This run uses the IHP SG13G2 PDK with a modified .lib file. The gates' delay, capacitance and power values were changed, so the results differ from those of the original IHP SG13G2. The other PDK files (.lef, .gds, wire RC) are unchanged.

[src/rtl/integer_file_write_arbiter_pkg.sv]
// Shared types and defaults for the integer register file write-port arbiter.
// Holds the late-result entry layout plus DEPTH/STARVE_LIMIT defaults.
package integer_file_write_arbiter_pkg;

  localparam int unsigned DEPTH_DEF        = 2;
  localparam int unsigned STARVE_LIMIT_DEF = 3;
  localparam logic [4:0]  X0_ADDR          = 5'd0;

  typedef struct packed {
    logic [4:0]  addr;
    logic [31:0] data;
  } late_entry_t;

  // x0 is hardwired zero, so it never takes part in writes or hazards
  function automatic logic is_real_reg(input logic [4:0] addr);
    return (addr != X0_ADDR);
  endfunction

endpackage

[src/rtl/integer_file_write_arbiter_fifo.sv]
// Synchronous FIFO buffering late results until the write port is free.
// Flags are derived from registered occupancy only.
module late_result_fifo
  import integer_file_write_arbiter_pkg::*;
#(
  parameter int unsigned DEPTH = DEPTH_DEF
) (
  input  logic        clk_i,
  input  logic        rst_i,
  input  logic        push_i,
  input  logic        pop_i,
  input  late_entry_t entry_i,
  output late_entry_t entry_o,
  output logic        full_o,
  output logic        empty_o
);

  localparam int unsigned PW = $clog2(DEPTH);
  localparam int unsigned CW = PW + 1;

  logic [PW-1:0] wr_ptr_q, wr_ptr_d;
  logic [PW-1:0] rd_ptr_q, rd_ptr_d;
  logic [CW-1:0] count_q, count_d;
  late_entry_t   mem_q [DEPTH];
  logic          push_ok_s;
  logic          pop_ok_s;

  assign full_o    = (count_q == CW'(DEPTH));
  assign empty_o   = (count_q == {CW{1'b0}});
  assign push_ok_s = push_i & ~full_o;
  assign pop_ok_s  = pop_i & ~empty_o;
  assign entry_o   = mem_q[rd_ptr_q];

  // Next pointers and occupancy; power-of-2 depth makes pointer wrap free
  always_comb begin
    wr_ptr_d = wr_ptr_q;
    rd_ptr_d = rd_ptr_q;
    count_d  = count_q;
    if (push_ok_s) begin
      wr_ptr_d = wr_ptr_q + PW'(1);
    end else begin
      wr_ptr_d = wr_ptr_q;
    end
    if (pop_ok_s) begin
      rd_ptr_d = rd_ptr_q + PW'(1);
    end else begin
      rd_ptr_d = rd_ptr_q;
    end
    case ({push_ok_s, pop_ok_s})
      2'b10:   count_d = count_q + CW'(1);
      2'b01:   count_d = count_q - CW'(1);
      default: count_d = count_q;
    endcase
  end

  // Pointer and occupancy registers
  always_ff @(posedge clk_i or posedge rst_i) begin
    if (rst_i) begin
      wr_ptr_q <= {PW{1'b0}};
      rd_ptr_q <= {PW{1'b0}};
      count_q  <= {CW{1'b0}};
    end else begin
      wr_ptr_q <= wr_ptr_d;
      rd_ptr_q <= rd_ptr_d;
      count_q  <= count_d;
    end
  end

  // Entry storage; contents are don't-care while unoccupied
  always_ff @(posedge clk_i) begin
    if (push_ok_s) begin
      mem_q[wr_ptr_q] <= entry_i;
    end
  end

endmodule

[src/rtl/integer_file_write_arbiter.sv]
// Arbitrates the integer register file write port between stage 3 writeback and
// buffered late results, and tracks destinations with outstanding late results.
module integer_file_write_arbiter
  import integer_file_write_arbiter_pkg::*;
#(
  parameter int unsigned DEPTH        = DEPTH_DEF,
  parameter int unsigned STARVE_LIMIT = STARVE_LIMIT_DEF
) (
  input  logic        clk_i,
  input  logic        rst_i,
  input  logic        wb_en_i,
  input  logic [4:0]  wb_addr_i,
  input  logic [31:0] wb_data_i,
  input  logic        late_valid_i,
  output logic        late_ready_o,
  input  logic [4:0]  late_addr_i,
  input  logic [31:0] late_data_i,
  input  logic        issue_late_i,
  input  logic [4:0]  issue_addr_i,
  output logic        issue_hazard_o,
  input  logic [4:0]  rs_1_addr_i,
  input  logic [4:0]  rs_2_addr_i,
  output logic        rs_hazard_o,
  output logic        pipe_stall_o,
  output logic [4:0]  rd_addr_o,
  output logic        wr_en_o,
  output logic [31:0] rd_o
);

  localparam logic [3:0] LIMIT = 4'(STARVE_LIMIT);

  late_entry_t head_s;
  logic        full_s, empty_s;
  logic        push_s, head_grant_s, wb_wins_s;
  logic [31:0] pending_q, pending_d;
  logic [3:0]  starve_q, starve_d;

  assign late_ready_o = ~full_s;
  assign push_s       = late_valid_i & ~full_s & is_real_reg(late_addr_i);
  assign wb_wins_s    = wb_en_i & is_real_reg(wb_addr_i);
  assign head_grant_s = ~wb_wins_s & ~empty_s;

  late_result_fifo #(.DEPTH(DEPTH)) u_fifo (
    .clk_i   (clk_i),
    .rst_i   (rst_i),
    .push_i  (push_s),
    .pop_i   (head_grant_s),
    .entry_i ('{addr: late_addr_i, data: late_data_i}),
    .entry_o (head_s),
    .full_o  (full_s),
    .empty_o (empty_s)
  );

  // Write-port grant: stage 3 first, then the FIFO head, else idle
  always_comb begin
    wr_en_o   = 1'b0;
    rd_addr_o = X0_ADDR;
    rd_o      = 32'd0;
    if (wb_wins_s) begin
      wr_en_o   = 1'b1;
      rd_addr_o = wb_addr_i;
      rd_o      = wb_data_i;
    end else if (head_grant_s) begin
      wr_en_o   = 1'b1;
      rd_addr_o = head_s.addr;
      rd_o      = head_s.data;
    end else begin
      wr_en_o   = 1'b0;
    end
  end

  // Scoreboard: clear on head retire, then set on issue so set wins a collision
  always_comb begin
    pending_d = pending_q;
    if (head_grant_s) begin
      pending_d[head_s.addr] = 1'b0;
    end else begin
      pending_d = pending_q;
    end
    if (issue_late_i && is_real_reg(issue_addr_i)) begin
      pending_d[issue_addr_i] = 1'b1;
    end else begin
      pending_d[0] = pending_d[0];
    end
    pending_d[0] = 1'b0;
  end

  assign rs_hazard_o    = (is_real_reg(rs_1_addr_i) & pending_q[rs_1_addr_i]) |
                          (is_real_reg(rs_2_addr_i) & pending_q[rs_2_addr_i]);
  assign issue_hazard_o = is_real_reg(issue_addr_i) & pending_q[issue_addr_i];

  // Starvation: count denied cycles of a waiting head, saturating at the limit
  always_comb begin
    starve_d = starve_q;
    if (empty_s || head_grant_s) begin
      starve_d = 4'd0;
    end else if (starve_q < LIMIT) begin
      starve_d = starve_q + 4'd1;
    end else begin
      starve_d = starve_q;
    end
  end

  assign pipe_stall_o = (starve_q == LIMIT);

  // State registers
  always_ff @(posedge clk_i or posedge rst_i) begin
    if (rst_i) begin
      pending_q <= 32'd0;
      starve_q  <= 4'd0;
    end else begin
      pending_q <= pending_d;
      starve_q  <= starve_d;
    end
  end

endmodule
[config.mk]
export PLATFORM = ihp-sg13g2
export DESIGN_NAME = integer_file_write_arbiter
export DESIGN_NICKNAME = d
export VERILOG_FILES = /design/src/rtl/integer_file_write_arbiter_pkg.sv /design/src/rtl/integer_file_write_arbiter_fifo.sv /design/src/rtl/integer_file_write_arbiter.sv
export SDC_FILE = /design/constraint.sdc
export NUM_CORES = 1
export LEC_CHECK = 0
export BUFFER_PORTS_ARGS = -buffer_cell sg13g2_buf_2
export CAP_MARGIN = 0
export CELL_PAD_IN_SITES_DETAIL_PLACEMENT = 0
export CELL_PAD_IN_SITES_GLOBAL_PLACEMENT = 1
export CORE_MARGIN = 25
export CORE_UTILIZATION = 45
export DETAILED_ROUTE_END_ITERATION = 10
export LIB_FILES = /design/modified/sg13g2_stdcell_typ_1p20V_25C.lib
export PLACE_DENSITY_LB_ADDON = 0.25
export SKIP_CTS_REPAIR_TIMING = 1
export SYNTH_ARGS = -nofsm -noshare
export SYNTH_HDL_FRONTEND = slang
export SYNTH_HIERARCHICAL = 1
export SYNTH_SLANG_ARGS = --single-unit
export TNS_END_PERCENT = 100
[constraint.sdc]
create_clock -name clk_i -period 2.8 [get_ports clk_i]
set_clock_uncertainty 0.2 [all_clocks]
set_input_delay 0.14 -clock clk_i [delete_from_list [all_inputs] [get_ports clk_i]]
set_output_delay 0.14 -clock clk_i [all_outputs]
set_load 0.01 [all_outputs]
[ihp-sg13g2_excerpts/config.mk]
# Some lines of ihp-sg13g2/config.mk
# A value set with ?= is a default, which the design's own settings replace.
export DONT_USE_CELLS += \
sg13g2_lgcp_1 \
sg13g2_sighold \
sg13g2_slgcp_1 \
sg13g2_dfrbp_2
export IO_PLACER_V ?= Metal2
export IO_PLACER_H ?= Metal3
export CORE_MARGIN ?= 17.5
export PLACE_DENSITY ?= 0.65
export MIN_ROUTING_LAYER    ?= Metal2
export MAX_ROUTING_LAYER    ?= Metal5
[ihp-sg13g2_excerpts/tech.lef]
# Some lines of ihp-sg13g2/lef/sg13g2_tech.lef
LAYER Metal1
  TYPE ROUTING ;
  DIRECTION HORIZONTAL ;
  PITCH 0.42 ;
  WIDTH 0.16 ;
END Metal1
LAYER Metal2
  TYPE ROUTING ;
  DIRECTION VERTICAL ;
  PITCH 0.48 ;
  WIDTH 0.20 ;
END Metal2
LAYER Metal3
  TYPE ROUTING ;
  DIRECTION HORIZONTAL ;
  PITCH 0.42 ;
  WIDTH 0.20 ;
END Metal3
LAYER Metal4
  TYPE ROUTING ;
  DIRECTION VERTICAL ;
  PITCH 0.48 ;
  WIDTH 0.20 ;
END Metal4
LAYER Metal5
  TYPE ROUTING ;
  DIRECTION HORIZONTAL ;
  PITCH 0.42 ;
  WIDTH 0.20 ;
END Metal5
# Some lines of ihp-sg13g2/lef/sg13g2_stdcell.lef
SITE CoreSite
  CLASS CORE ;
  SIZE 0.48 BY 3.78 ;
END CoreSite
[ihp-sg13g2_excerpts/setRC.tcl]
# Some lines of ihp-sg13g2/setRC.tcl
# Resistance in kohm and capacitance in pF, per um of wire. Final timing uses extracted values instead.
set_layer_rc -layer Metal2 -resistance 2.53519E-03 -capacitance 1.69121E-04
set_layer_rc -layer Metal3 -resistance 1.54329E-03 -capacitance 1.82832E-04
set_layer_rc -layer Metal4 -resistance 6.31424E-04 -capacitance 1.66454E-04
set_layer_rc -layer Metal5 -resistance 6.84051E-04 -capacitance 8.57431E-05
set_wire_rc -signal -resistance 2.07259E-03 -capacitance 1.73072E-04
set_wire_rc -clock -resistance 2.48603E-03 -capacitance 1.44812E-04
[ihp-sg13g2_excerpts/modified/cells.lib]
/* modified .lib (not the original values) */
/* An excerpt, not the whole library; the values are the modified ones that the flow read. Cells:
   for some kinds of gate, the type with the most total area after synthesis (run 1). Some cells of
   the worst setup path after synthesis (run 1) are included. Some of that path's arcs have their
   delay table, with only the index points near the path's slews and loads. Of an arc's conditions,
   only those that set its delay on the path are kept. The other tables are samples, cut to their
   first index points. Everything else is left out. */
/* /design/modified/sg13g2_stdcell_typ_1p20V_25C.lib (modified) */
library (sg13g2_stdcell_typ_1p20V_25C) {
  delay_model : table_lookup;
  capacitive_load_unit (1,pf);
  leakage_power_unit : "1pW";
  time_unit : "1ns";
  voltage_unit : "1V";
  input_threshold_pct_fall : 50;
  input_threshold_pct_rise : 50;
  nom_voltage : 1.2;
  output_threshold_pct_fall : 50;
  output_threshold_pct_rise : 50;
  slew_lower_threshold_pct_fall : 20;
  slew_lower_threshold_pct_rise : 20;
  slew_upper_threshold_pct_fall : 80;
  slew_upper_threshold_pct_rise : 80;
  power_lut_template (POWER_7x7ds1) {
    variable_1 : input_transition_time;
    variable_2 : total_output_net_capacitance;
  }
  lu_table_template (TIMING_DELAY_7x7ds1) {
    variable_1 : input_net_transition;
    variable_2 : total_output_net_capacitance;
  }
  power_lut_template (passive_POWER_7x1ds1) {
    variable_1 : input_transition_time;
  }
  cell (sg13g2_a221oi_1) {
    area : 14.5152;
    cell_leakage_power : 246.255;
    pin (Y) {
      direction : "output";
      function : "!((A1*A2)+(B1*B2)+C1)";
      max_capacitance : 0.3;
      timing () {
        related_pin : "A1";
        timing_sense : negative_unate;
        timing_type : combinational;
        cell_rise (TIMING_DELAY_7x7ds1) {
          index_1 ("0.0186, 0.0966");
          index_2 ("0.001, 0.0234, 0.039");
          values ( \
            "0.0971789, 0.279689, 0.404878", \
            "0.122975, 0.307398, 0.432899" \
          );
        }
      }
    }
    pin (A1) {
      direction : "input";
      capacitance : 0.00275889;
    }
    pin (A2) {
      direction : "input";
      capacitance : 0.0027923;
    }
    pin (B1) {
      direction : "input";
      capacitance : 0.00271981;
    }
    pin (B2) {
      direction : "input";
      capacitance : 0.00280915;
    }
    pin (C1) {
      direction : "input";
      capacitance : 0.00265599;
    }
  }
  cell (sg13g2_and3_1) {
    area : 12.7008;
    cell_leakage_power : 278.658;
    pin (X) {
      direction : "output";
      function : "(A*B*C)";
      max_capacitance : 0.3;
      timing () {
        related_pin : "A";
        timing_sense : positive_unate;
        timing_type : combinational;
        cell_rise (TIMING_DELAY_7x7ds1) {
          index_1 ("0.0186, 0.0966");
          index_2 ("0.001, 0.0234");
          values ( \
            "0.0863044, 0.158888", \
            "0.116832, 0.189905" \
          );
        }
      }
    }
    pin (A) {
      direction : "input";
      capacitance : 0.00251036;
    }
    pin (B) {
      direction : "input";
      capacitance : 0.00248927;
    }
    pin (C) {
      direction : "input";
      capacitance : 0.00249726;
    }
  }
  cell (sg13g2_buf_1) {
    area : 7.2576;
    cell_leakage_power : 110.317;
    pin (X) {
      direction : "output";
      function : "A";
      max_capacitance : 0.3;
    }
    pin (A) {
      direction : "input";
      capacitance : 0.00235393;
    }
  }
  cell (sg13g2_buf_8) {
    area : 23.5872;
    pin (X) {
      direction : "output";
      function : "A";
      max_capacitance : 2.4;
      timing () {
        related_pin : "A";
        timing_sense : positive_unate;
        timing_type : combinational;
        cell_rise (TIMING_DELAY_7x7ds1) {
          index_1 ("0.0966, 0.174");
          index_2 ("0.001, 0.1872");
          values ( \
            "0.143328, 0.256573", \
            "0.180962, 0.297212" \
          );
        }
      }
    }
    pin (A) {
      direction : "input";
      capacitance : 0.00890841;
    }
  }
  cell (sg13g2_dfrbpq_1) {
    area : 48.9888;
    cell_leakage_power : 1021.03;
    pin (Q) {
      direction : "output";
      function : "IQ";
      max_capacitance : 0.3;
      timing () {
        related_pin : "CLK";
        timing_sense : non_unate;
        timing_type : rising_edge;
        cell_rise (TIMING_DELAY_7x7ds1) {
          index_1 ("0.0186, 0.0966");
          index_2 ("0.001, 0.0234");
          values ( \
            "0.165691, 0.234849", \
            "0.205516, 0.275284" \
          );
        }
      }
    }
    pin (CLK) {
      direction : "input";
      capacitance : 0.00249271;
      internal_power () {
        rise_power (passive_POWER_7x1ds1) {
          index_1 ("0.0186, 0.0966");
          values ( \
            "0.020547, 0.0198285" \
          );
        }
      }
    }
    pin (D) {
      direction : "input";
      capacitance : 0.00127766;
    }
    pin (RESET_B) {
      direction : "input";
      capacitance : 0.00457799;
    }
    ff (IQ,IQN) {
      clear : "RESET_B'";
      clocked_on : "CLK";
      next_state : "D";
    }
  }
  cell (sg13g2_inv_1) {
    area : 5.4432;
    cell_leakage_power : 83.1642;
    pin (Y) {
      direction : "output";
      function : "!(A)";
      max_capacitance : 0.3;
      timing () {
        related_pin : "A";
        timing_sense : negative_unate;
        timing_type : combinational;
        cell_rise (TIMING_DELAY_7x7ds1) {
          index_1 ("0.0186, 0.0966");
          index_2 ("0.001, 0.0234");
          values ( \
            "0.027968, 0.11546", \
            "0.0541734, 0.173235" \
          );
        }
      }
    }
    pin (A) {
      direction : "input";
      capacitance : 0.00263805;
    }
  }
  cell (sg13g2_mux2_1) {
    area : 18.144;
    cell_leakage_power : 317.777;
    pin (X) {
      direction : "output";
      function : "(!S*A0)+(S*A1)";
      max_capacitance : 0.3;
      timing () {
        related_pin : "S";
        timing_sense : negative_unate;
        timing_type : combinational;
        when : "(A0 * !A1)";
        cell_fall (TIMING_DELAY_7x7ds1) {
          index_1 ("0.0186, 0.0966, 0.174");
          index_2 ("0.001, 0.0234");
          values ( \
            "0.121974, 0.180122", \
            "0.151353, 0.209437", \
            "0.170074, 0.228055" \
          );
        }
      }
      internal_power () {
        related_pin : "S";
        rise_power (POWER_7x7ds1) {
          index_1 ("0.0186, 0.0966, 0.174");
          index_2 ("0.001, 0.0234");
          values ( \
            "0.0125259, 0.0130512", \
            "0.0123999, 0.0128985", \
            "0.0123568, 0.0127577" \
          );
        }
      }
    }
    pin (A0) {
      direction : "input";
      capacitance : 0.00230786;
    }
    pin (A1) {
      direction : "input";
      capacitance : 0.00239423;
    }
    pin (S) {
      direction : "input";
      capacitance : 0.00419176;
    }
  }
  cell (sg13g2_nand2_1) {
    area : 7.2576;
    cell_leakage_power : 137.305;
    pin (Y) {
      direction : "output";
      function : "!(A*B)";
      max_capacitance : 0.3;
    }
    pin (A) {
      direction : "input";
      capacitance : 0.0023376;
    }
    pin (B) {
      direction : "input";
      capacitance : 0.00241228;
    }
  }
  cell (sg13g2_nand2b_2) {
    area : 14.5152;
    pin (Y) {
      direction : "output";
      function : "!(!A_N*B)";
      max_capacitance : 0.6;
      timing () {
        related_pin : "A_N";
        timing_sense : positive_unate;
        timing_type : combinational;
        cell_rise (TIMING_DELAY_7x7ds1) {
          index_1 ("0.0186, 0.0966");
          index_2 ("0.001, 0.0468");
          values ( \
            "0.0746904, 0.149853", \
            "0.118045, 0.193899" \
          );
        }
      }
    }
    pin (A_N) {
      direction : "input";
      capacitance : 0.00178174;
    }
    pin (B) {
      direction : "input";
      capacitance : 0.00454868;
    }
  }
  cell (sg13g2_nor2b_1) {
    area : 9.072;
    cell_leakage_power : 169.335;
    pin (Y) {
      direction : "output";
      function : "!(A+!B_N)";
      max_capacitance : 0.3;
    }
    pin (A) {
      direction : "input";
      capacitance : 0.00274807;
    }
    pin (B_N) {
      direction : "input";
      capacitance : 0.00212997;
    }
  }
  cell (sg13g2_nor3_2) {
    area : 16.3296;
    pin (Y) {
      direction : "output";
      function : "!(A+B+C)";
      max_capacitance : 0.6;
      timing () {
        related_pin : "B";
        timing_sense : negative_unate;
        timing_type : combinational;
        cell_rise (TIMING_DELAY_7x7ds1) {
          index_1 ("0.0186, 0.0966");
          index_2 ("0.001, 0.0468");
          values ( \
            "0.0873416, 0.363683", \
            "0.120479, 0.402959" \
          );
        }
      }
    }
    pin (A) {
      direction : "input";
      capacitance : 0.00541411;
    }
    pin (B) {
      direction : "input";
      capacitance : 0.00540669;
    }
    pin (C) {
      direction : "input";
      capacitance : 0.00523754;
    }
  }
  cell (sg13g2_o21ai_1) {
    area : 9.072;
    cell_leakage_power : 200.091;
    pin (Y) {
      direction : "output";
      function : "!((A1+A2)*B1)";
      max_capacitance : 0.3;
      timing () {
        related_pin : "A1";
        timing_sense : negative_unate;
        timing_type : combinational;
        cell_rise (TIMING_DELAY_7x7ds1) {
          index_1 ("0.0186, 0.0966, 0.174");
          index_2 ("0.001, 0.0234");
          values ( \
            "0.0581521, 0.194555", \
            "0.082953, 0.222748", \
            "0.0990791, 0.246876" \
          );
        }
      }
      internal_power () {
        related_pin : "B1";
        rise_power (POWER_7x7ds1) {
          index_1 ("0.0186, 0.0966, 0.174");
          index_2 ("0.001, 0.0234");
          values ( \
            "0.00236481, 0.00308194", \
            "0.00215065, 0.00275236", \
            "0.0023577, 0.00255036" \
          );
        }
      }
    }
    pin (A1) {
      direction : "input";
      capacitance : 0.00343898;
    }
    pin (A2) {
      direction : "input";
      capacitance : 0.00340741;
    }
    pin (B1) {
      direction : "input";
      capacitance : 0.00327382;
    }
  }
  cell (sg13g2_or2_1) {
    area : 9.072;
    cell_leakage_power : 187.279;
    pin (X) {
      direction : "output";
      function : "(A+B)";
      max_capacitance : 0.3;
      timing () {
        related_pin : "A";
        timing_sense : positive_unate;
        timing_type : combinational;
        cell_rise (TIMING_DELAY_7x7ds1) {
          index_1 ("0.0186, 0.0966");
          index_2 ("0.001, 0.0234");
          values ( \
            "0.064258, 0.139469", \
            "0.106625, 0.182432" \
          );
        }
      }
    }
    pin (A) {
      direction : "input";
      capacitance : 0.00261688;
    }
    pin (B) {
      direction : "input";
      capacitance : 0.00243495;
    }
  }
  cell (sg13g2_tiehi) {
    area : 7.2576;
    cell_leakage_power : 67.9373;
    pin (L_HI) {
      direction : "output";
      function : "1";
    }
  }
  cell (sg13g2_xnor2_1) {
    area : 14.5152;
    cell_leakage_power : 239.563;
    pin (Y) {
      direction : "output";
      function : "!(A^B)";
      max_capacitance : 0.3;
      timing () {
        related_pin : "A";
        timing_sense : non_unate;
        timing_type : combinational;
        cell_rise (TIMING_DELAY_7x7ds1) {
          index_1 ("0.0186, 0.0966, 0.174");
          index_2 ("0.001, 0.0234, 0.039");
          values ( \
            "0.0495005, 0.169638, 0.251476", \
            "0.0745634, 0.198911, 0.28108", \
            "0.090133, 0.224194, 0.307073" \
          );
        }
      }
    }
    pin (A) {
      direction : "input";
      capacitance : 0.00404769;
    }
    pin (B) {
      direction : "input";
      capacitance : 0.00366358;
    }
  }
}
Results with the modified .lib:
## Cells and area after synthesis (run 1), for the excerpt's cell types

Instances and area:

| cell type | count | area of all instances (sq um) |
|---|---|---|
| dfrbpq_1 | 113 | 5535.7 |
| mux2_1 | 118 | 2141.0 |
| o21ai_1 | 101 | 916.3 |
| nand2_1 | 86 | 624.2 |
| buf_1 | 29 | 210.5 |
| buf_8 | 7 | 165.1 |
| nor2b_1 | 16 | 145.2 |
| inv_1 | 13 | 70.8 |
| a221oi_1 | 4 | 58.1 |
| and3_1 | 4 | 50.8 |
| xnor2_1 | 2 | 29.0 |
| or2_1 | 2 | 18.1 |
| nor3_2 | 1 | 16.3 |
| nand2b_2 | 1 | 14.5 |
| tiehi | 1 | 7.3 |
| other types (19) | 110 | 1739.8 |
| all cells | 608 | 11742.6 |

## Slew, load and delay along the worst setup path after synthesis (run 1)

Ideal clock, no wire load.

| start of the path | value |
|---|---|
| path kind | flip-flop to flip-flop |
| launch clock arrival | 0.0000 ns |

Arcs:

| cell type | arc | transitions | input slew (ns) | load capacitance (pF) | arc delay (ns) | output arrival (ns) |
|---|---|---|---|---|---|---|
| dfrbpq_1 | CLK->Q | rise->rise | 0.0000 | 0.0196 | 0.2133 | 0.2133 |
| nand2b_2 | A_N->Y | rise->rise | 0.0936 | 0.0183 | 0.1451 | 0.3584 |
| inv_4 | A->Y | rise->fall | 0.0620 | 0.0077 | 0.0411 | 0.3996 |
| inv_1 | A->Y | fall->rise | 0.0265 | 0.0125 | 0.0772 | 0.4768 |
| and3_1 | A->X | rise->rise | 0.0806 | 0.0202 | 0.1731 | 0.6498 |
| inv_1 | A->Y | rise->fall | 0.0937 | 0.0054 | 0.0736 | 0.7235 |
| nor3_2 | B->Y | fall->rise | 0.0505 | 0.0091 | 0.1499 | 0.8734 |
| buf_8 | A->X | rise->rise | 0.1284 | 0.0836 | 0.2096 | 1.0830 |
| buf_16 | A->X | rise->rise | 0.0886 | 0.0423 | 0.1500 | 1.2331 |
| mux2_1 | S->X | rise->fall | 0.0422 | 0.0013 | 0.1316 | 1.3647 |

| at the end point | value |
|---|---|
| arrival time | 1.3647 ns |
| data required time | 2.4726 ns |
| slack | 1.1079 ns |

Results with the modified .lib:
==> flow_summary.toml, run 1 <==
[synthesis]
synth_xor_area_share_pct = 0.247
ys_seq_area_share_pct = 47.1
syn-cell-area_um2 = 11700
synth_comb_area_leader = "multiplexers"
synth.ff_latch_count = 113
synth-simple-area-share_pct = 12.1
avgSynthCellArea_um2 = 19.3
synth_warnings = 4
muxShareOfSynthArea_pct = 25.3
synth_area_leaders = "dfrbpq_1, mux2_1, o21ai_1"
yosys.area.top_type = "dfrbpq_1"
synth.distinct_cells = 34
syn_inst = 608
synth_compound_area_share_pct = 9.35
synth_top_cell_area_share_pct = 47.1

[worst_setup_path]
cp_max_fo = 8
critPathLaunchType = "flop"
startpoint = "u_fifo/rd_ptr_q"
ff2ff_path_depth = 8
worst_r2r_endpoint = "u_fifo/mem_q[0][11]"
cp_data_required_time_ps = 2460
r2r_setup_slack_ps = 570
critical_path_class = "reg -> out"
arrival_ps = 2230
r2r_start = "u_fifo/count_q[0]"
end_kind = "output pin"

[floorplanning]
fp.coreArea_um2 = 25500
taps = 0
dieArea_um2 = 44700
die_y_um = 212
ios = 136
die_x_um = 212
start_util_pct = 46.0
fp-row-count = 42

[cts]
htree_levels = 5
clockRootBuffer = "buf_8"
clk_latency_ps = 610
cts_tree = "done"
cts_sinks = 113
path_clk_slew_ps = 40
numCtsBuffers = 49
cts.path.max_buffers = 3

[route]
post_drt_wl_per_cell_um = 29.0
drc = 0
postRouteAntennaNets = 0
num_vias = 5519
vias_per_cell = 5.90
finalWirelength_um = 27100
first_pass_iters = 4
drtIter0Drc = 369

[placement]
dp_hpwl_um = 20900
portBuffers = 135
gp_congestion = 0.554

[sta]
finalMaxSlewViolations = 0
setup_violations = 0
hold_violations = 0
rsz0062_at_grt = "false"
fmax_mhz = 388
drv_fanout = 1
worstMarginPinSlew_ps = 474
fin_tns_setup_ps = 0
fin_crit_ps = 2570
finalCritPeriodShare_pct = 92.0
timing.slew.headroom_pct = 81.1

[pwr]
p_per_area_nw_per_um2 = 767
ir_drop_mv = 9.29
p_leak_nw = 906

[hold_path]
hold_start = "wb_en_i"
holdCritPathClass = "in -> reg"
hold_depth = 6
whs_endpoint = "u_fifo/count_q[1]"

[run_status]
status = "finished with violations"
failed_checks = "fanout limit"

[global_routing]
grtUsageTotal_pct = 7.81
grt-ovfl-total = 0
grt_pass1_vias = 5545
grt_start_max_net_pins = 17
grt_pass1_wl_um = 39800
antenna_found_initial = 0

[layout]
antennaDiodeCount = 0
drive_gt1_share_pct = 21.6
layout.nets = 1016
post-route-util_pct = 61.8
area_growth_pct = 34.3
fillers = 1314

[run]
drv_cap = 0
[cells by family (layout without fill, tap and decap cells)]
logic type,after synthesis,in the layout
muxes,143,143
and+or+nand+nor,169,169
xor gates and xnor gates,2,2
other,1,74
buffers and inverters,63,317
DFF,113,113
AOI/OAI and AO/OA,117,117
[cells in the mapped netlist]
master      n
nor4_1      5
a221oi_1    4
nand2_1    86
or2_1       2
o21ai_1   101
nor3_2      1
inv_2       1
nor2_1     15
nor4_2      1
mux2_1    118
nand2b_1   11
and2_1      5
nand3b_1    3
buf_2       8
buf_1      29
buf_8       7
nor3_1      6
inv_1      13
nand3_1     8
dfrbpq_1  113
buf_16      3
nand4_1     5
nand2b_2    1
buf_4       1
a21o_2      1
a21oi_1     6
mux4_1     18
nor2b_1    16
xnor2_1     2
tiehi       1
and3_1      4
a22oi_1     5
mux2_2      7
inv_4       1
[routing by layer]
metal | up-vias | wire [µm] | global-route usage [%]
Metal1 | 2837 | - | -
Metal2 | 2515 | 14300 | 19.6
Metal3 | 163 | 11800 | 12.4
Metal4 | 4 | 951 | 0.0782
Metal5 | - | 53 | 0
[how the worst max path moves through the flow]
stage	end	cells past startpoint
after floorplan	u_fifo/mem_q[0][0]	9
after global placement	rd_o[25]	7
after detailed placement	u_fifo/mem_q[0][24]	9
after CTS	rd_o[25]	7
after global routing	rd_o[7]	6
final	rd_o[4]	6
[critical path: stages (launching register included)]
cell	delay, ps
dfrbpq_1	330
buf_1	390
buf_1	410
mux2_1	160
nand2_1	70
o21ai_1	90
buf_2	170
[final cells by class]
class                           count  area (µm²)  share of cell area (%)
Sequential cell                   113        5540                    35.1
Timing Repair Buffer              238        2510                    15.9
Clock inverter                     15        81.6                   0.518
Clock buffer                       49        1500                    9.54
Multi-Input combinational cell    431        5520                    35.0
Inverter                           15        88.9                   0.564
Tie cell                           74         537                    3.41
[metrics by stage]
stage | hold slack (ps) | cells | total power, W | setup slack (ps) | instance area [µm²]
after floorplan | 61.0 | 681 | 0.00852 | 1110 | 12300
after global placement | 73.2 | 816 | 0.00913 | 757 | 13300
after detailed placement | 76.3 | 816 | 0.00918 | 656 | 13300
after CTS | -481 | 880 | 0.0121 | 106 | 14900
after global routing | 54.0 | 935 | 0.0125 | 23.3 | 15800
final | 4.67 | 935 | 0.0121 | 225 | 15800
[flip-flops by register name, summed over array words and instances, names as in the netlist]
name,count
u_fifo/rd_ptr_q,1
u_fifo/wr_ptr_q,1
pending_q,31
u_fifo/mem_q,74
starve_q,4
u_fifo/count_q,2
[power by group]
group,total (W),internal (W),switching (W)
Combinational,0.00277,0.00177,0.00100
Sequential,0.00646,0.00607,0.000388
Clock,0.00287,0.00221,0.000658
[layout by cell type (no fill, tap or decap), types with 2 or more instances in the layout]
master,netlist,final
buf_2,8,137
mux2_1,118,118
dfrbpq_1,113,113
o21ai_1,101,101
nand2_1,86,86
tiehi,1,74
dlygate4sd3_1,0,55
buf_1,29,44
buf_8,7,35
inv_1,13,28
mux4_1,18,18
nor2b_1,16,16
buf_16,3,16
nor2_1,15,14
nand2b_1,11,11
nand3_1,8,8
mux2_2,7,7
a21oi_1,6,6
nor3_1,6,6
and2_1,5,5
nand4_1,5,5
a22oi_1,5,5
nor4_1,5,5
and3_1,4,4
a221oi_1,4,4
nand3b_1,3,3
or2_1,2,2
xnor2_1,2,2
No activity file was read; power rests on OpenSTA's default activity.
==> run 2: changes to the inputs <==
--- a/config.mk
+++ b/config.mk
@@ -11,9 +11,11 @@
 export CELL_PAD_IN_SITES_GLOBAL_PLACEMENT = 1
 export CORE_MARGIN = 25
 export CORE_UTILIZATION = 45
+export CTS_CLUSTER_DIAMETER = 120
 export DETAILED_ROUTE_END_ITERATION = 10
 export LIB_FILES = /design/modified/sg13g2_stdcell_typ_1p20V_25C.lib
 export PLACE_DENSITY_LB_ADDON = 0.25
+export REMOVE_ABC_BUFFERS = 1
 export SKIP_CTS_REPAIR_TIMING = 1
 export SYNTH_ARGS = -nofsm -noshare
 export SYNTH_HDL_FRONTEND = slang
==> constraint.sdc (replaced) <==
create_clock -name clk_i -period 3.3 [get_ports clk_i]
set_clock_uncertainty 0.2 [all_clocks]
set_input_delay 0.165 -clock clk_i [delete_from_list [all_inputs] [get_ports clk_i]]
set_output_delay 0.165 -clock clk_i [all_outputs]
set_load 0.01 [all_outputs]
Results with the modified .lib:
==> flow_summary.toml, run 2 (synthesized netlist as in run 1, its figures left out) <==
[layout]
final-seq-area_um2 = 5540
layout.nets = 1014
area_growth_pct = 33.5
multi_input_area_um2 = 5510
largest_reg_flops = 74
drive_gt1_share_pct = 21.2
post-route-util_pct = 61.4
fillers = 1276
antennaDiodeCount = 0
largestRegisters = "u_fifo/mem_q x74, pending_q x31, starve_q x4"
layout_common_cells = "buf_2, mux2_1, dfrbpq_1"
top_register = "u_fifo/mem_q"
final_common_cell = "buf_2"

[pwr]
p_leak_nw = 922
p_int_w = 0.00850
combPwrFrac_pct = 22.6
p_clk_share_pct = 23.7
p_per_area_nw_per_um2 = 650
ir_drop_mv = 7.48
swShare_pct = 16.6
p_seq_share_pct = 53.6
power_switching_w = 0.00169

[route]
vias_per_cell = 5.78
dr_wl_metal3_um = 11100
num_vias = 5395
drt-metal2-wl_um = 14800
first_pass_iters = 4
finalWirelength_um = 26400
route.metal4.wl_um = 548
post_drt_wl_per_cell_um = 28.3
drtIter0Drc = 257
postRouteAntennaNets = 0
drc = 0

[floorplanning]
fp.coreArea_um2 = 25500
die_x_um = 212
fp-row-count = 42
start_util_pct = 46.0
taps = 0
dieArea_um2 = 44700
ios = 136
die_y_um = 212

[cts]
cts_sinks = 113
cts_tree = "done"
clockRootBuffer = "buf_8"
cts.path.max_buffers = 3
clk_latency_ps = 610
htree_levels = 5
path_clk_slew_ps = 40
numCtsBuffers = 49

[sta]
setup_violations = 0
finalMaxSlewViolations = 0
fmax_mhz = 356
timing.slew.headroom_pct = 83.0
rsz0062_at_grt = "false"
drv_fanout = 1
fin_crit_ps = 2810
fin_tns_setup_ps = 0
hold_violations = 0
worstMarginPinSlew_ps = 427
finalCritPeriodShare_pct = 85.1

[placement]
portBuffers = 135
gp_congestion = 0.570
dp_hpwl_um = 20600

[worst_setup_path]
cp_max_fo = 8
critical_path_class = "reg -> out"
end_kind = "output pin"
cp_data_required_time_ps = 2930
arrival_ps = 2440
critPathLaunchType = "flop"

[run_status]
failed_checks = "fanout limit"
status = "finished with violations"

[run]
drv_cap = 0

[global_routing]
grt_pass1_wl_um = 39100
grt_pass1_vias = 5529
antenna_found_initial = 0
grt_start_max_net_pins = 17
grt-ovfl-total = 0
grtUsageTotal_pct = 7.67

[hold_path]
holdCritPathClass = "in -> reg"
-- run 2: cell count changes in the layout (fill, tap and decap cells not counted), sizes merged --
cell,change
dlygate4sd3,-4
buf,+2
-- run 2: layer usage --
| layer | global-route usage (%) | part of all wire, % |
|---|---|---|
| Metal5 | 0 | 0 |
| Metal3 | 11.8 | 42 |
| Metal2 | 19.7 | 56 |
| Metal4 | 0.0195 | 2.1 |
-- run 2: final cells by class --
cell class                 count  share of cell area (%)
tie                           74                    3.42
multi-input combinational    431                    35.1
inverter                      15                   0.567
clock buffer                  49                    9.59
clock inverter                15                   0.521
sequential                   113                    35.3
timing repair buffer         236                    15.4
-- run 2: worst max-delay path: stages, from the launching register on --
cell,delay (ps)
dfrbpq_1,250
buf_1,330
buf_1,390
buf_1,380
mux2_1,150
nand2_1,60
o21ai_1,100
buf_2,170
-- run 2: worst paths after layout --
kind,startpoint,endpoint,slack [ps],cells after the start
worst min-delay path,issue_addr_i[2],pending_q[6],8,4
min in group asynchronous,rst_i,u_fifo/rd_ptr_q,350,3
worst max register to register,u_fifo/rd_ptr_q,pending_q[14],830,8
worst min register to register,starve_q[3],starve_q[3],80,1
max in group asynchronous,rst_i,pending_q[17],1710,5
worst max-delay path,u_fifo/rd_ptr_q,rd_o[27],490,7
-- run 2: through the flow --
stage               worst slack, ps  instances  hold WS (ps)  total power, W  instance area (µm²)
floorplan                       805        633          62.9         0.00709                11700
global route                    266        933          1.55          0.0105                15700
global placement               1110        818          72.6         0.00771                13300
detailed placement             1030        818          73.9         0.00776                13300
finish                          492        933          7.67          0.0102                15700
CTS                             430        882          -455          0.0102                14800
-- run 2: power by group through the flow --
stage	clock network (W)	registers, W	logic (W)
5_1_grt	0.00252	0.00553	0.00249
6_report	0.00242	0.00547	0.00231
4_1_cts	0.00244	0.00548	0.00226
3_5_place_dp	0	0.00552	0.00225
3_3_place_gp	0	0.00549	0.00221
2_1_floorplan	0	0.00538	0.00171
==> run 3: changes to the inputs <==
--- a/config.mk
+++ b/config.mk
@@ -15,8 +15,8 @@
 export DETAILED_ROUTE_END_ITERATION = 10
 export LIB_FILES = /design/modified/sg13g2_stdcell_typ_1p20V_25C.lib
 export PLACE_DENSITY_LB_ADDON = 0.25
+export RECOVER_POWER = 100
 export REMOVE_ABC_BUFFERS = 1
-export SKIP_CTS_REPAIR_TIMING = 1
 export SYNTH_ARGS = -nofsm -noshare
 export SYNTH_HDL_FRONTEND = slang
 export SYNTH_HIERARCHICAL = 1
Results with the modified .lib:
==> flow_summary.toml, run 3 (synthesized netlist as in run 1, its figures left out) <==
[run_status]
status = "finished with violations"
failed_checks = "fanout limit"

[floorplanning]
fp-row-count = 42
fp.coreArea_um2 = 25500
dieArea_um2 = 44700
start_util_pct = 46.0
die_x_um = 212
die_y_um = 212
ios = 136
taps = 0

[run]
drv_cap = 0

[cts]
numCtsBuffers = 49
cts_setup_buffers = 0
path_clk_slew_ps = 40
cts_tree = "done"
cts_sinks = 113
clockRootBuffer = "buf_8"
cts.path.max_buffers = 3
htree_levels = 5
clk_latency_ps = 610

[pwr]
power.total_w = 0.0102
p_leak_nw = 920
p_clk_share_pct = 23.8
swShare_pct = 16.7
combPwrFrac_pct = 22.3
p_seq_share_pct = 53.9
p_int_w = 0.00846
ir_drop_mv = 7.48
p_per_area_nw_per_um2 = 651
power_switching_w = 0.00169

[route]
postRouteAntennaNets = 0
highest_layer = "Metal5"
drt-metal2-wl_um = 14600
finalWirelength_um = 26300
drc = 0
dr_wl_metal3_um = 11100
post_drt_wl_per_cell_um = 28.2
first_pass_iters = 4
route.metal4.wl_um = 541
num_vias = 5356
drtIter0Drc = 251
vias_per_cell = 5.74

[layout]
largestRegisters = "u_fifo/mem_q x74, pending_q x31, starve_q x4"
post-route-util_pct = 61.1
layout_common_cells = "mux2_1, dfrbpq_1, o21ai_1"
layout.nets = 1014
antennaDiodeCount = 0
final_common_cell = "mux2_1"
area_growth_pct = 32.8
top_register = "u_fifo/mem_q"
final_cells = 933
drive_gt1_share_pct = 16.4
largest_reg_flops = 74

[worst_setup_path]
max_stage_delay_ps = 680
cp_data_required_time_ps = 3580
worstPathCellList = "nand2b_1, inv_4, inv_1, and3_1, dlygate4sd3_1, inv_1, nor3_2, buf_1, buf_1, mux2_2"
critical_path_class = "reg -> reg"
r2r_start = "u_fifo/count_q[0]"
cp_max_fo = 8
r2r_setup_slack_ps = 370
crit_family = "buffers and inverters"
startpoint = "u_fifo/count_q[0]"
end_kind = "flop"
path_buf_inv = 6
cp_slowest_cell = "dlygate4sd3_1"
critPathLaunchType = "flop"
arrival_ps = 3210

[placement]
place_inst = 818
gp_congestion = 0.570
dp_hpwl_um = 20600
portBuffers = 135
post-place-ws_ps = 1030

[global_routing]
grt_pass1_wl_um = 40200
grt-ovfl-total = 0
grt_start_max_net_pins = 17
grtUsageTotal_pct = 7.81
antenna_found_initial = 0
grt_pass1_vias = 5732

[hold_path]
hold_start = "starve_q[3]"
holdCritPathClass = "reg -> reg"

[sta]
fin_tns_setup_ps = 0
drv_fanout = 1
setup_violations = 0
finalMaxSlewViolations = 0
rsz0062_at_grt = "false"
hold_violations = 0
fin_crit_ps = 2930
timing.slew.headroom_pct = 83.6
finalCritPeriodShare_pct = 88.8
worstMarginPinSlew_ps = 411
finalWorstSetupSlack_ps = 371
fmax_mhz = 341
==> run 3: repair_timing <==
item	CTS	global route
hold buffers	51	0
resized for setup	0	0
hold endpoints to repair	118	0
==> run 3: stage by stage <==
stage	instance area, µm²	hold slack, ps
global route	15600	98.1
finish	15600	79.9
detailed placement	13300	73.9
CTS	15700	71.6
global placement	13300	72.6
floorplan	11700	62.9
==> run 3: worst paths after layout <==
kind	cells after the start	endpoint
max	10	u_fifo/mem_q[0][21]
min	1	starve_q[3]
max reg2reg	10	u_fifo/mem_q[0][21]
min reg2reg	1	starve_q[3]
max in group asynchronous	5	pending_q[17]
min in group asynchronous	3	u_fifo/count_q[1]
==> run 3: layout make-up <==
class,instances,area [µm²]
tie cells,74,537
clock buffers,49,1500
clock inverters,15,81.6
flip-flops and latches,113,5540
repair buffers,236,2340
multi-input cells,431,5510
inverters,15,87.1
fillers,1305,9930
==> run 3: layer usage <==
metal | global-route usage, % | up-vias
Metal2 | 20.3 | 2422
Metal5 | 0 | -
Metal4 | 0.0195 | 2
Metal3 | 11.8 | 97
Metal1 | - | 2835
==> run 3: power by group through the flow <==
stage,combinational (W),sequential [W],clock (W)
6_report,0.00226,0.00547,0.00242
5_1_grt,0.00245,0.00553,0.00252
4_1_cts,0.00232,0.00548,0.00244
3_5_place_dp,0.00225,0.00552,0
3_3_place_gp,0.00221,0.00549,0
2_1_floorplan,0.00171,0.00538,0
